`src/rtl/fifo_wr_arbiter.sv`:
```
// Packet-level round-robin arbiter for the FIFO write port. It can optionally
// write a source-ID header byte ahead of each packet.
module fifo_wr_arbiter #(
   parameter int DATA_WIDTH = 8,
   parameter int NUM_REQ    = 4,
   parameter int ID_WIDTH   = 2,
   parameter bit HDR_EN     = 1'b1
) (
   input  logic                          wr_clk,
   input  logic                          rstn,
   input  logic [NUM_REQ-1:0]            req_valid,
   input  logic [NUM_REQ*DATA_WIDTH-1:0] req_data,
   input  logic [NUM_REQ-1:0]            req_last,
   output logic [NUM_REQ-1:0]            req_ready,
   input  logic                          fifo_full,
   input  logic                          fifo_almost_full,
   output logic                          fifo_wr_enb,
   output logic [DATA_WIDTH-1:0]         fifo_wr_data,
   output logic [ID_WIDTH-1:0]           grant_id,
   output logic                          busy,
   output logic [15:0]                   pkt_count
);

   // state   | meaning
   // ST_IDLE | no owner; arbitrate when FIFO has room for at least two words
   // ST_HDR  | write header byte {1, 0.., grant_id}
   // ST_DATA | pass beats from grant_id until its last beat is written
   typedef enum logic [1:0] {ST_IDLE, ST_HDR, ST_DATA} state_t;

   localparam int PAD_W = DATA_WIDTH - 1 - ID_WIDTH;

   state_t                r_state, w_state_nxt;
   logic [ID_WIDTH-1:0]   r_grant, w_grant_nxt;
   logic [ID_WIDTH-1:0]   r_last_grant;
   logic [15:0]           r_pkt_count;
   logic                  w_win_found;
   logic [ID_WIDTH-1:0]   w_win_id;
   logic                  w_done;
   logic [DATA_WIDTH-1:0] w_hdr;

   assign w_hdr = {1'b1, {PAD_W{1'b0}}, r_grant};

   // First valid requester strictly after the previous owner, wrapping.
   always_comb begin
      w_win_found = 1'b0;
      w_win_id    = '0;
      for (int i = 1; i <= NUM_REQ; i++) begin
         if (!w_win_found && req_valid[(int'(r_last_grant) + i) % NUM_REQ]) begin
            w_win_found = 1'b1;
            w_win_id    = ID_WIDTH'((int'(r_last_grant) + i) % NUM_REQ);
         end
      end
   end

   always_comb begin
      w_state_nxt  = r_state;
      w_grant_nxt  = r_grant;
      w_done       = 1'b0;
      fifo_wr_enb  = 1'b0;
      fifo_wr_data = '0;
      req_ready    = '0;
      case (r_state)
         ST_IDLE: begin
            if (w_win_found && !fifo_full && !fifo_almost_full) begin
               w_grant_nxt = w_win_id;
               w_state_nxt = HDR_EN ? ST_HDR : ST_DATA;
            end
         end
         ST_HDR: begin
            fifo_wr_enb  = !fifo_full;
            fifo_wr_data = w_hdr;
            if (!fifo_full) w_state_nxt = ST_DATA;
         end
         ST_DATA: begin
            req_ready[r_grant] = !fifo_full;
            fifo_wr_enb        = req_valid[r_grant] && !fifo_full;
            fifo_wr_data       = req_data[r_grant*DATA_WIDTH +: DATA_WIDTH];
            if (fifo_wr_enb && req_last[r_grant]) begin
               w_done      = 1'b1;
               w_state_nxt = ST_IDLE;
            end
         end
         default: w_state_nxt = ST_IDLE;
      endcase
   end

   always_ff @(posedge wr_clk or negedge rstn) begin
      if (!rstn) begin
         r_state      <= ST_IDLE;
         r_grant      <= '0;
         r_last_grant <= ID_WIDTH'(NUM_REQ - 1);
         r_pkt_count  <= '0;
      end else begin
         r_state <= w_state_nxt;
         r_grant <= w_grant_nxt;
         if (w_done) begin
            r_last_grant <= r_grant;
            r_pkt_count  <= r_pkt_count + 16'd1;
         end
      end
   end

   assign grant_id  = r_grant;
   assign busy      = (r_state != ST_IDLE);
   assign pkt_count = r_pkt_count;

endmodule
```
`config.mk`:
```
export PLATFORM = asap7
export DESIGN_NAME = fifo_wr_arbiter
export DESIGN_NICKNAME = d
export VERILOG_FILES = /design/src/rtl/fifo_wr_arbiter.sv
export SDC_FILE = /design/constraint.sdc
export NUM_CORES = 1
export LEC_CHECK = 0
export ABC_AREA = 1
export BUFFER_PORTS_ARGS = -buffer_cell BUFx2_ASAP7_75t_R
export CORE_MARGIN = 1.2
export CORE_UTILIZATION = 56
export CORNER = TC
export CTS_CLUSTER_SIZE = 25
export DETAILED_ROUTE_END_ITERATION = 12
export GPL_TIMING_DRIVEN = 0
export PLACE_DENSITY = 0.95
export SLEW_MARGIN = 20
export SYNTH_ARGS = -nofsm -noshare
export SYNTH_HDL_FRONTEND = slang
export SYNTH_SLANG_ARGS = --single-unit
```
`constraint.sdc`:
```
# times in ps, capacitances in fF
create_clock -name wr_clk -period 730 [get_ports wr_clk]
set_clock_uncertainty 20 [all_clocks]
set_input_delay 0 -clock wr_clk [delete_from_list [all_inputs] [get_ports wr_clk]]
set_output_delay 0 -clock wr_clk [all_outputs]
set_load 2 [all_outputs]
```
# Word-level counts from Yosys, hierarchy flattened
# Cells that the tools add are included.
# totals
output_inout_bits	32
word_cells	82
inputBits	44
register_bits	22
# op_classes
n_reduce_logical	21
mux	35
n_bitwise	5
n_eq_ne	5
addsub	5
n_lt_le_gt_ge	6
n_shift	1
# op_table
operator	count
$shiftx 32x6->8	1
$mux 1	17
$add 16x1->16 const B	1
$lt 3x4->1 const B	4
$pmux 8 s2	1
$mux 2	7
$bmux 1 s2	6
$logic_and 1x1->1	8
$reduce_or 2->1	4
$ne 2x2->1 const B	3
$pmux 2 s3	1
$logic_not 1->1	5
$add 2x1->2 const B	2
$add 2x2->2 const B	2
$and 1x1->1 const A	4
$and 4x4->4	1
$mux 4	1
$lt 2x3->1 const B	1
$reduce_and 3->1	1
$demux 1 s2	1
$eq 2x1->1 const B	1
$eq 2x2->1 const B	1
$ge 2x1->1 const B	1
$logic_not 2->1	1
other kinds (3)	3

# Logic depth before layout (Yosys ltp)
# Gate-level depths: netlist of the first run.
# logic_depth
word_depth	20
ltp_mapped	10
depth_no_buf	9

# Worst setup path before layout of the first run
# No wires, ideal clock.
# synth_timing
path_kind	register to register
start	register r_grant[0], in the netlist grant_id[0]
end	register r_last_grant[0]
setup_ps	28.7
synth_period_minus_slack_ps	317.7
t_required_ps	681.3
t_arrival_ps	269.1
slack_ps	412.3
stages_incl_launch_ff	9
n_path_buf	2
cell_sequence	DFFASRHQNx1 > INVx3 > NOR2x1 > BUFx3 > AO22x2 > OAI21x1 > NOR2x2 > BUFx12f > OAI21x1
# synth_via
elab_chain_len	6
elab_cells_between_ends	8
cone_classes	mux (6); reduce/logical (2)
# synth_rtl
element	line_no	rtl
from (decl)	33	logic [ID_WIDTH-1:0] r_grant, w_grant_nxt;
from (signal assigned)	95	r_grant <= w_grant_nxt;
$bmux 1 s2	76	fifo_wr_enb = req_valid[r_grant] && !fifo_full;
$mux 1 (not written as such)	76	
$logic_and 1x1->1	76	
$logic_and 1x1->1	78	if (fifo_wr_enb && req_last[r_grant]) begin
$mux 1	78	
$mux 1	62	case (r_state)
to (signal assigned)	91	r_last_grant <= ID_WIDTH'(NUM_REQ - 1);
to (signal assigned)	97	r_last_grant <= r_grant;
to (decl)	34	logic [ID_WIDTH-1:0] r_last_grant;
# Parallel ways exist; a longest one is shown, timed or not. The select of a mux whose other input is x is not followed.
# A chain may end at the register's enable or synchronous reset.

# Final worst setup path of the first run
# layout_timing
start	register r_grant[0], in the netlist grant_id[0]
end	output port fifo_wr_enb
# layout_via
elab_chain_len	4
# layout_rtl
element	line_no	rtl
$bmux 1 s2	76	
$mux 1 (not written as such)	76	
$logic_and 1x1->1	76	
$pmux 1 s2	62	
to (decl)	17	output logic fifo_wr_enb,
# No other way between the ends. The select of a mux whose other input is x is not followed.

==> results of run 1 <==
==> report_power, final <==
part           internal [mW]  switching (mW)  total, mW
logic                 0.0743           0.101      0.176
registers             0.0398          0.0109     0.0507
clock network        0.00485          0.0114     0.0162
==> flip-flops by register name, summed over array words and instances (netlist names) <==
register	cells
grant_id	2
r_last_grant	2
r_state	2
pkt_count	16
==> metrics by stage <==
step | cell area [sq um] | cells | hold slack, ps
finish | 39.5 | 407 | 2.14
global route | 39.5 | 407 | 1.23
CTS | 39.5 | 407 | 0.331
detailed placement | 37.5 | 379 | -1.32
global placement | 37.5 | 379 | -1.35
floorplan | 30.5 | 252 | -46.7
==> metal layers <==
metal  track usage, %  routed length, um
M7                  0                  0
M6                  0                  0
M5               3.94                 74
M4               2.61                 59
M3               20.2                347
M2               17.7                201
==> Yosys cell counts (2+ instances only) <==
master	number	share of area, %
OAI21x1	43	17
INVx1	32	4.7
NAND2x1	23	6.8
NOR2x1	23	6.8
DFFASRHQNx1	22	28
AO22x1	17	7.5
XOR2x2	15	8.1
AND2x2	7	2.1
BUFx2	7	1.7
AND3x1	5	1.5
OA21x2	5	1.7
AOI21x1	4	1.6
NAND2x2	4	2.0
AO21x1	2	0.59
AO22x2	2	0.99
BUFx3	2	0.59
BUFx6f	2	0.99
NAND3x1	2	1.1
NOR3x1	2	1.1
OAI22x1	2	0.99
==> worst register-to-register path, stage by stage (launching register included) <==
cell	delay [ps]
DFFASRHQNx1	92
AND2x2	35
BUFx2	30
AO22x2	32
BUFx2	21
OAI21x1	29
BUFx2	51
OAI21x1	20
OAI21x1	11
==> final cells by class <==
| cell class | count | share of cell area [%] |
|---|---|---|
| inverter | 35 | 4.10 |
| multi-input combinational | 161 | 46.4 |
| sequential | 22 | 21.1 |
| clock inverter | 1 | 0.185 |
| clock buffer | 3 | 0.554 |
| tap | 52 | 3.84 |
| timing repair buffer | 99 | 18.3 |
| tie | 22 | 2.44 |
| buffer | 12 | 3.14 |
==> how the worst min path moves through the flow <==
stage	to	cells past startpoint	startpoint
5_1_grt	r_state[0]	5	fifo_full
4_1_cts	grant_id[0]	7	req_valid[0]
3_5_place_dp	pkt_count[3]	1	rstn
6_report	r_state[0]	5	fifo_full
3_3_place_gp	pkt_count[3]	1	rstn
2_1_floorplan	r_last_grant[0]	0	rstn
==> kinds of logic (layout without fill, tap and decap cells) <==
group	after synthesis	count (layout)	share of synthesized area, %
other cells	1	22	0.148
flops	22	22	28.2
compound gates	76	76	31.1
xor+xnor	15	15	8.14
simple gates	70	70	22.8
buf+inv	47	150	9.66
==> impl_summary.md, run 1 <==
Layout
The number of filler cells placed in the layout is 243. 0 antenna diodes ended up in the layout. The layout-stage area growth over the synthesis result is 33.6%.

In the layout the commonest cells are BUFx2, OAI21x1, INVx1. For this run, the post-layout net count is 400. Once layout is complete, the utilization of the core stands at 78.4%. The most common cell after layout, fill and taps aside is BUFx2.

Registers take 8.34 sq um. The proportion of layout cells with a drive suffix above 1 is 43.1%. The area of the multi-input gates is 18.3 sq um.

Worst setup path
The worst setup path is launched from a flip-flop. The cell seen most often among critical-path stages is BUFx2. The endpoint of the most critical register-to-register path is pkt_count[15].

In this run the register-to-register setup slack is 370 ps. Along the worst path, the maximum fanout reaches 10. Data on the critical path is required at its endpoint by 710 ps. In this design, the largest share of critical-path delay is due to buffers and inverters. The critical path buffer and inverter count is 4. By startpoint and endpoint, the worst setup path is classified as flip-flop to primary output. STA puts the critical path data arrival time at 378 ps. On the worst path, the slowest cell contributes a delay of 92 ps. The worst reg-to-reg path cell count is 8. The startpoint identified for the worst register-to-register timing path is grant_id[0]. STA classifies the critical path endpoint as a primary output. The destination of the critical timing path is fifo_wr_enb. The largest individual stage delay along the critical path comes from the cell DFFASRHQNx1. The start point of the critical path is grant_id[0].

The total number of cells along the worst setup path is 8. Traced cell by cell, the critical path runs through AND2x2 -> BUFx2 -> AO22x2 -> BUFx2 -> OAI21x1 -> BUFx2 -> NAND2x1 -> BUFx2.

Timing
The smallest setup slack after layout is 332 ps. The post-route clock period utilization is 54.5%. The final-report hold violation count was 0. The worst pin sits at a relative slew slack of 67.8%. The achievable clock frequency is 2.51 GHz. The worst path needs 398 ps of the cycle, external delays included. After routing, the total negative slack on setup checks comes to 0 ps. Setup repair after global routing left no endpoint under its margin. The actual transition at the worst max-transition pin is 103 ps. The final setup violation count is 0.

The max-slew violation total from the final report is 0.

Route
The detail route stage leaves a number of antenna-violating nets equal to 0. The total wire length after detailed routing is 682 um. The number of optimization iterations in the first detailed-route pass is 3. Summing over every cut layer, the via total after detailed routing is 2569. Dividing the detail-routed wire length by the instance count gives 1.68 um. After detailed routing, the number of vias per cell comes to 6.31. For this run, design rule violations remaining after detail routing come to 0. The violation count after the first detailed-route iteration is 70.

Power and ir drop
The worst ir drop on vdd is 1.70 mV. In this run the power density over the cells is 6140 nW/um^2. The overall power consumption is 0.243 mW. Summed over all cells, the static leakage comes to 31.3 nW.

Clock tree
The post-CTS setup-driven buffer insertion count is 0. The number of hold buffers added after CTS was 24. The clock drives 22 sinks. In this run the number of H-tree levels came out at 1. The number of buffers created by CTS is 3. After clock tree synthesis, the clock-pin slew on the worst setup and hold paths is 41 ps.

The maximum clock path buffer count is 2. Once the clock tree was built, the resizer swapped 0 gates to a different size. The clock latency of the later-clocked register in the worst-skew pair is 50 ps. The master cell of the clock root buffer is BUFx2. The CTS tree is done.

Floorplanning
The initial cell density of the core is 58.6%. The row count is 26. The floorplan step defined a core boundary enclosing 50.4 sq um. The floorplan step defined a die boundary enclosing 93.4 sq um. The width of the chip is 9.67 um. The I/O pin count is 76.

The die height is 9.67 um.

Yosys
For this run, the number of Yosys warnings is 1. Synthesis inferred 22 register bits. A synthesized cell averages 0.128 sq um. The netlist uses 30 different library cells. The number of instances in the synthesized netlist is 231.

The netlist area before placement is 29.6 sq um. The fraction of registers with async set or reset after synthesis is 100%. The fraction of the yosys area taken by sequential cells is 28.2%.

The leading register cell type out of synthesis is DFFASRHQNx1.

Status
The run finished with clean final reports.

GRT
The via count of the first global-routing pass is 2473. Entering global routing, the biggest net connects 23 pins. The total global routing overflow is 0.

Across every metal layer, demand over resource in global routing totals 9.20%. The wire length of the first global-routing pass is 1100 um.

Flow run
The max capacitance violation total is 0.

Place
The final RePlAce weighted congestion is 0.550. The worst setup slack after placement is 393 ps. Once detailed placement completed, the half-perimeter wirelength came to 527 um. Buffers placed on the I/O ports in this run total 75.

Hold path
The min-delay analysis places its worst path in the category input port to flip-flop.
Power figures use the tool's default switching activity.
==> inputs of run 2 (changes only) <==
CORE_UTILIZATION = 47   (was 56)
PLACE_DENSITY = 0.87   (was 0.95)
clock period = 330 ps   (was 730 ps; I/O delays follow)
==> run 2 against run 1 <==
  * Utilization fell by 9.1 points
  * Combinational power rose by 140%
  * Die area rose by 14%
  * Non-clock buffer count rose by 14
  * Worst setup slack got worse by 320 ps
  * Wire length rose by 5.4%
  * Sequential share of layout area fell by 0.90 points
  * Count of clock-buffer cells in the layout rose by 1
  * Power rose by 140%
  * Critical path depth rose by 3
  * First-iteration DRC count fell by 47%
==> impl_summary.md, run 2 (synthesis results as in run 1) <==
Clock tree
The number of clock sinks is 22. The depth of the CTS H-tree is 1. In this run the clock root is driven by a BUFx2.

The number of buffers created by CTS is 3. TritonCTS built the clock tree. At the later pin of the worst-skew pair, clock insertion delay measures 49 ps. Clock-pin slew was measured on the worst setup and hold paths at 40 ps. The maximum clock path buffer count is 2.

Route
The per-cell via count in the routed design is 6.06. The count of nets left with antenna violations after detail routing is 0. The number of optimization iterations in the first detailed-route pass is 2. The routed layout has 2577 vias. After detailed routing, the average wire length per cell comes to 1.69 um. Summed over all layers, the routed wires come to 719 um. After detailed routing, the number of remaining DRC violations is 0.

The violation count after the first detailed-route iteration is 37.

Worst setup path
The peak fanout along the critical path is 10. The worst setup path is of the flip-flop to flip-flop kind. The signal on the critical path passes through BUFx6f -> BUFx3 -> NOR2x1 -> BUFx3 -> AO22x2 -> OAI21x1 -> BUFx6f -> NOR2x2 -> INVx2 -> BUFx6f -> OAI21x1. The start point of the critical path is grant_id[0]. The worst path arrival time is 335 ps. In this design, the largest share of critical-path delay is due to buffers and inverters. For flop-to-flop paths, the worst setup slack is 7 ps. The launch instance of the worst register-to-register path is grant_id[0]. STA classifies the critical path endpoint as a flip-flop.

For this run, the slowest stage of the critical path takes 68 ps. The worst register-to-register path has a depth of 11. The endpoint of the most critical register-to-register path is pkt_count[15]. The critical path buffer and inverter count is 6. At the worst endpoint, the required time is 343 ps. The cell type of the slowest stage on the worst timing path is DFFASRHQNx1. The worst setup path is launched from a flip-flop. The cell seen most often among critical-path stages is BUFx6f.

Timing
The final-report hold violation count is 0. Based on the critical path, the design can be clocked at up to 3.10 GHz. Hold is met by 0.364 ps. The post-route clock period utilization is 97.8%.

The clock period minus final worst setup slack is 323 ps. The relative max-transition margin is 68.1%. The max-slew violation total from the final report is 0. Setup violations remaining at the end of the flow were counted as 0. The actual transition at the worst max-transition pin is 102 ps. Setup repair after global routing could not meet its margin everywhere.

Floorplanning
The I/O pin count is 76. The die height is 10.3 um. After floorplanning, the core was sized to cover 59.6 sq um. For this configuration, the core starts out at a cell density of 49.6%. The die is 10.3 um wide. The die covers 107 sq um. After floorplanning, the core was divided into 28 placement rows.

Place
The count of buffers from port buffering is 75. The HPWL after detailed placement is 525 um. The congestion estimate from routability-driven global placement came to 0.541.

Power and ir drop
The power density over the cells is 14100 nW/um^2. Summed over all cells, the static leakage comes to 34.5 nW. After layout, the design draws a total of 0.582 mW. IR analysis of the VDD net gives a maximum drop of 3.37 mV.

Layout
The top cell types in the final layout, fill and taps aside, are BUFx2, OAI21x1, INVx1. The total number of nets in the final design is 414. Relative to the synthesized area, the layout overhead comes to 39.6%. 0 antenna diodes ended up in the layout.

Once layout is complete, the utilization of the core stands at 69.3%. The number of flip-flops in the largest register is 16. The proportion of layout cells with a drive suffix above 1 is 45.3%. Leaving out fill and tap cells, the most frequent cell in the layout is BUFx2.

GRT
The wire length of the first global-routing pass is 1210 um. The via count of the first global-routing pass is 2589. The total global routing overflow is 0. Entering global routing, the biggest net connects 23 pins. In the global route stage, overall resource usage came out at 8.48%.

Flow run
The max capacitance violation total is 0.

Status
The run finished with clean final reports.

Hold path
The path class of the lowest-slack min-delay path is input port to asynchronous set/reset pin.
## run 2: where the power goes
| group | switching, mW | internal (mW) | total (mW) |
|---|---|---|---|
| sequential | 0.0215 | 0.0879 | 0.109 |
| clock | 0.0249 | 0.0196 | 0.0445 |
| combinational | 0.235 | 0.193 | 0.428 |
| total | 0.282 | 0.300 | 0.582 |
## run 2: how the worst max path moves through the flow
| stage | end | slack [ps] | cells past startpoint |
|---|---|---|---|
| 2_1_floorplan | r_last_grant[0] | 12 | 8 |
| 6_report | pkt_count[15] | 7 | 11 |
| 3_3_place_gp | pkt_count[2] | -4 | 8 |
| 3_5_place_dp | pkt_count[15] | -5 | 8 |
| 5_1_grt | pkt_count[10] | -2 | 11 |
| 4_1_cts | fifo_wr_enb | 4 | 9 |
## run 2: cell type report
| cell class | count | area, sq um |
|---|---|---|
| repair buffers | 113 | 8.66 |
| well taps | 56 | 1.63 |
| inverters | 35 | 1.62 |
| tie cells | 22 | 0.962 |
| multi-input cells | 161 | 18.3 |
| plain buffers | 12 | 1.34 |
| fillers | 300 | 18.3 |
| clock buffers | 4 | 0.394 |
| flip-flops and latches | 22 | 8.34 |
## run 2: worst register-to-register path: cells and delay by family, from the launching register on
family	cells	stage delay (ps)
and+or+nand+nor	2	33
buffers and inverters	6	129
AOI/OAI and AO/OA	3	58
DFF	1	68
## run 2: per-layer routing
layer / vias up / routed length [um] / global-route usage (%) / share of wire [%]
M7: - / 0 / 0 / 0
M6: 0 / 0 / 0 / 0
M5: 0 / 58 / 3.62 / 8.1
M4: 64 / 53 / 2.42 / 7.4
M3: 169 / 380 / 18.6 / 53
M2: 1334 / 227 / 16.2 / 32
M1: 1010 / - / - / -
## run 2: per-stage QoR
stage	setup slack (ps)	cells	setup TNS [ps]	area (sq um)
final	7.33	425	0	41.3
after global routing	-2.02	425	-6.81	41.3
after CTS	3.60	423	0	41.1
after detailed placement	-5.46	383	-69.1	37.6
after global placement	-4.46	383	-43.6	37.6
after floorplan	12.3	252	0	30.5
## run 2: repair_timing
| item | in CTS | in global routing |
|---|---|---|
| setup buffers | 16 | 3 |
| pin swaps | 1 | 2 |
| endpoints found under the setup margin | 18 | 14 |
| hold buffers | 22 | 0 |
| resized for setup | 6 | 1 |
| endpoints found under the hold margin | 27 | 0 |
==> inputs of run 3 (changes only) <==
--- a/constraint.sdc
+++ b/constraint.sdc
@@ -4,3 +4,3 @@
 set_input_delay 0 -clock wr_clk [delete_from_list [all_inputs] [get_ports wr_clk]]
 set_output_delay 0 -clock wr_clk [all_outputs]
-set_load 2 [all_outputs]
+set_load 5 [all_outputs]
==> run 3 against run 2 <==
  * The run now ends with hold timing, setup timing unresolved
  * Combinational power up 11%
  * Non-clock buffer count up 2
  * Power grew 8.3%
  * Via count grew 2.0%
  * Sequential cell count unchanged
  * Sequential share of layout area is 0.29 points lower
  * Worst setup slack got worse by 7.6 ps
  * Critical endpoint is now pkt_count[0]
==> impl_summary.md, run 3 (synthesis results as in run 1) <==
Status
The flow ran to the end, but the final reports show violations. The final reports fail on hold timing, setup timing.

Clock tree
The depth of the CTS H-tree is 1. The number of clock sinks is 22. The clock reaches the later pin of the worst-skew pair after 48 ps. After clock tree synthesis, the clock-pin slew on the worst setup and hold paths is 37 ps.

The number of clock buffers added by TritonCTS is 3. The master cell of the clock root buffer is BUFx2. TritonCTS built the clock tree. The clock passes through at most 2 buffers.

Route
The routed via count is 2629. In this run, the number of DRC markers left after iteration 0 of detailed routing was 53. Dividing the detail-routed wire length by the instance count gives 1.70 um. The number of optimization iterations in the first detailed-route pass is 4. The per-cell via count in the routed design is 6.16.

The final layout contains routed wiring with a total length of 726 um. The remaining routing DRC violations is 0. The count of nets left with antenna violations after detail routing is 0.

Timing
At the pin with the least slew margin, the transition time is 100 ps. The final-report hold violation count is 1. Setup repair after global routing could not meet its margin everywhere. Across all hold checks on the routed design, the worst slack comes to -0.171 ps. After layout, the worst path uses 100% of the clock period. Setup violations remaining at the end of the flow were counted as 1. The relative max-transition margin is 68.7%. After routing, the total negative slack on setup checks comes to -0.314 ps. Derived from the worst setup path, the maximum achievable clock frequency is 3.03 GHz. The max-slew violation total from the final report is 0. The clock period minus final worst setup slack is 330 ps. Once routing completed, OpenROAD measured the worst setup slack at -0.314 ps.

Layout
Of the cells placed in the final design, the portion with a size suffix greater than 1 is 46.1%. The register with the most flip-flops in the layout has 16 of them. The most common cell after layout, fill and taps aside is BUFx2. The number of antenna diodes in the final layout is 0.

The top cell types in the final layout, fill and taps aside, are BUFx2, OAI21x1, INVx1. The non-filler instance count after layout is 427. The final layout contains 416 nets. The layout-stage area growth over the synthesis result is 41.6%.

Power and ir drop
The combinational share of power is 75.6%. The power share of the clock group is 7.0%. The switching share of power is 50.5%. For this design the static power due to leakage is 35.6 nW. The worst ir drop on vdd is 3.50 mV.

The part of the total power dissipated in sequential elements is 17.4%. The internal portion of total power is 0.312 mW. The design draws 0.630 mW. The net switching component of the power is 0.318 mW. The power density over the cells is 15100 nW/um^2.

Floorplanning
In this run the count of I/O pins placed on the die edge is 76. The area of the die is 107 sq um. The total area inside the core boundary comes to 59.6 sq um.

The row count is 28. The floorplan step set the die height to 10.3 um. Once the floorplan was initialized, standard cells occupied 49.6% of the core.

Measured along the x axis, the die boundary spans 10.3 um.

GRT
Summed over all layers, the global routing overflow is 0. The maximum number of pins on one net before global-route repair is 23. The via count of the first global-routing pass came to 2592. In the global route stage, overall resource usage came out at 8.43%. The wire length of the first global-routing pass is 1210 um.

Place
Detailed placement ended at an HPWL of 525 um. The final RePlAce weighted congestion is 0.541. Input and output buffers added on the ports amount to 75. Counting tap cells, the placed design contains a total of 383 instances.

Worst setup path
The setup path with the least slack is of type flip-flop to flip-flop. The peak fanout along the critical path is 10. The worst setup path is captured at a flip-flop. The startpoint type of the worst setup path is a flip-flop.

The worst path arrival time is 348 ps. For the worst setup path, the data required time is 348 ps.

Flow run
The max capacitance violation total is 0.

Hold path
The worst hold path belongs to the class input port to asynchronous set/reset pin.
[run 3: metal layers]
| metal | up-vias | track usage (%) | wire, um |
|---|---|---|---|
| M1 | 1014 | - | - |
| M2 | 1380 | 16.3 | 240 |
| M3 | 167 | 18.0 | 370 |
| M4 | 68 | 2.60 | 53 |
| M5 | 0 | 3.78 | 62 |
| M6 | 0 | 0 | 0 |
| M7 | - | 0 | 0 |
[run 3: final cells by class]
| cell class | count | area [sq um] |
|---|---|---|
| well taps | 56 | 1.63 |
| tie cells | 22 | 0.962 |
| inverters | 35 | 1.62 |
| multi-input cells | 161 | 18.4 |
| plain buffers | 12 | 1.44 |
| flip-flops and latches | 22 | 8.34 |
| repair buffers | 115 | 9.04 |
| clock buffers | 4 | 0.394 |
| fillers | 292 | 17.7 |
[run 3: power by group through the flow]
stage,clock [mW],combinational (mW),sequential [mW]
after floorplan,0,0.336,0.112
after global placement,0,0.399,0.114
after detailed placement,0,0.402,0.115
after CTS,0.0444,0.458,0.109
after global routing,0.0462,0.497,0.111
final,0.0439,0.477,0.110
[run 3: repair_timing]
| item | CTS | global route |
|---|---|---|
| setup buffers | 15 | 5 |
| gates resized for setup | 8 | 13 |
| pin swaps | 1 | 2 |
| endpoints found under the hold margin | 27 | 0 |
| cloned | 0 | 1 |
| setup endpoints to repair | 18 | 21 |
| hold buffers | 22 | 0 |
[run 3: critical path: stages (launching register included)]
cell         delay [ps]
DFFASRHQNx1          70
BUFx6f               27
AND2x2               23
BUFx4f               23
AO22x2               32
OAI21x1              19
BUFx3                25
NOR2x2               19
BUFx3                27
XOR2x2               31
[run 3: final timing paths]
kind / start / to / slack, ps / depth (start not counted)
setup / recovery: grant_id[0] / pkt_count[0] / -0.3 / 9
min in group wr_clk: req_valid[1] / grant_id[0] / 6 / 8
hold reg to reg: pkt_count[2] / pkt_count[2] / 42 / 1
max in group asynchronous: rstn / r_last_grant[1] / 236 / 5
setup reg to reg: grant_id[0] / pkt_count[0] / -0.3 / 9
hold / removal: rstn / pkt_count[3] / -0.2 / 5
[run 3: per-stage QoR]
step                      setup WS, ps  utilization (%)  hold WS, ps  instance area, sq um
after global placement           -4.46             63.1        -1.18                  37.6
final                           -0.314             70.3       -0.171                  41.9
after CTS                        0.331             68.8        0.308                  41.0
after global routing             -6.58             70.3         1.28                  41.9
after floorplan                   4.20                -        -46.7                  30.5
after detailed placement         -5.46             63.1       -0.884                  37.6
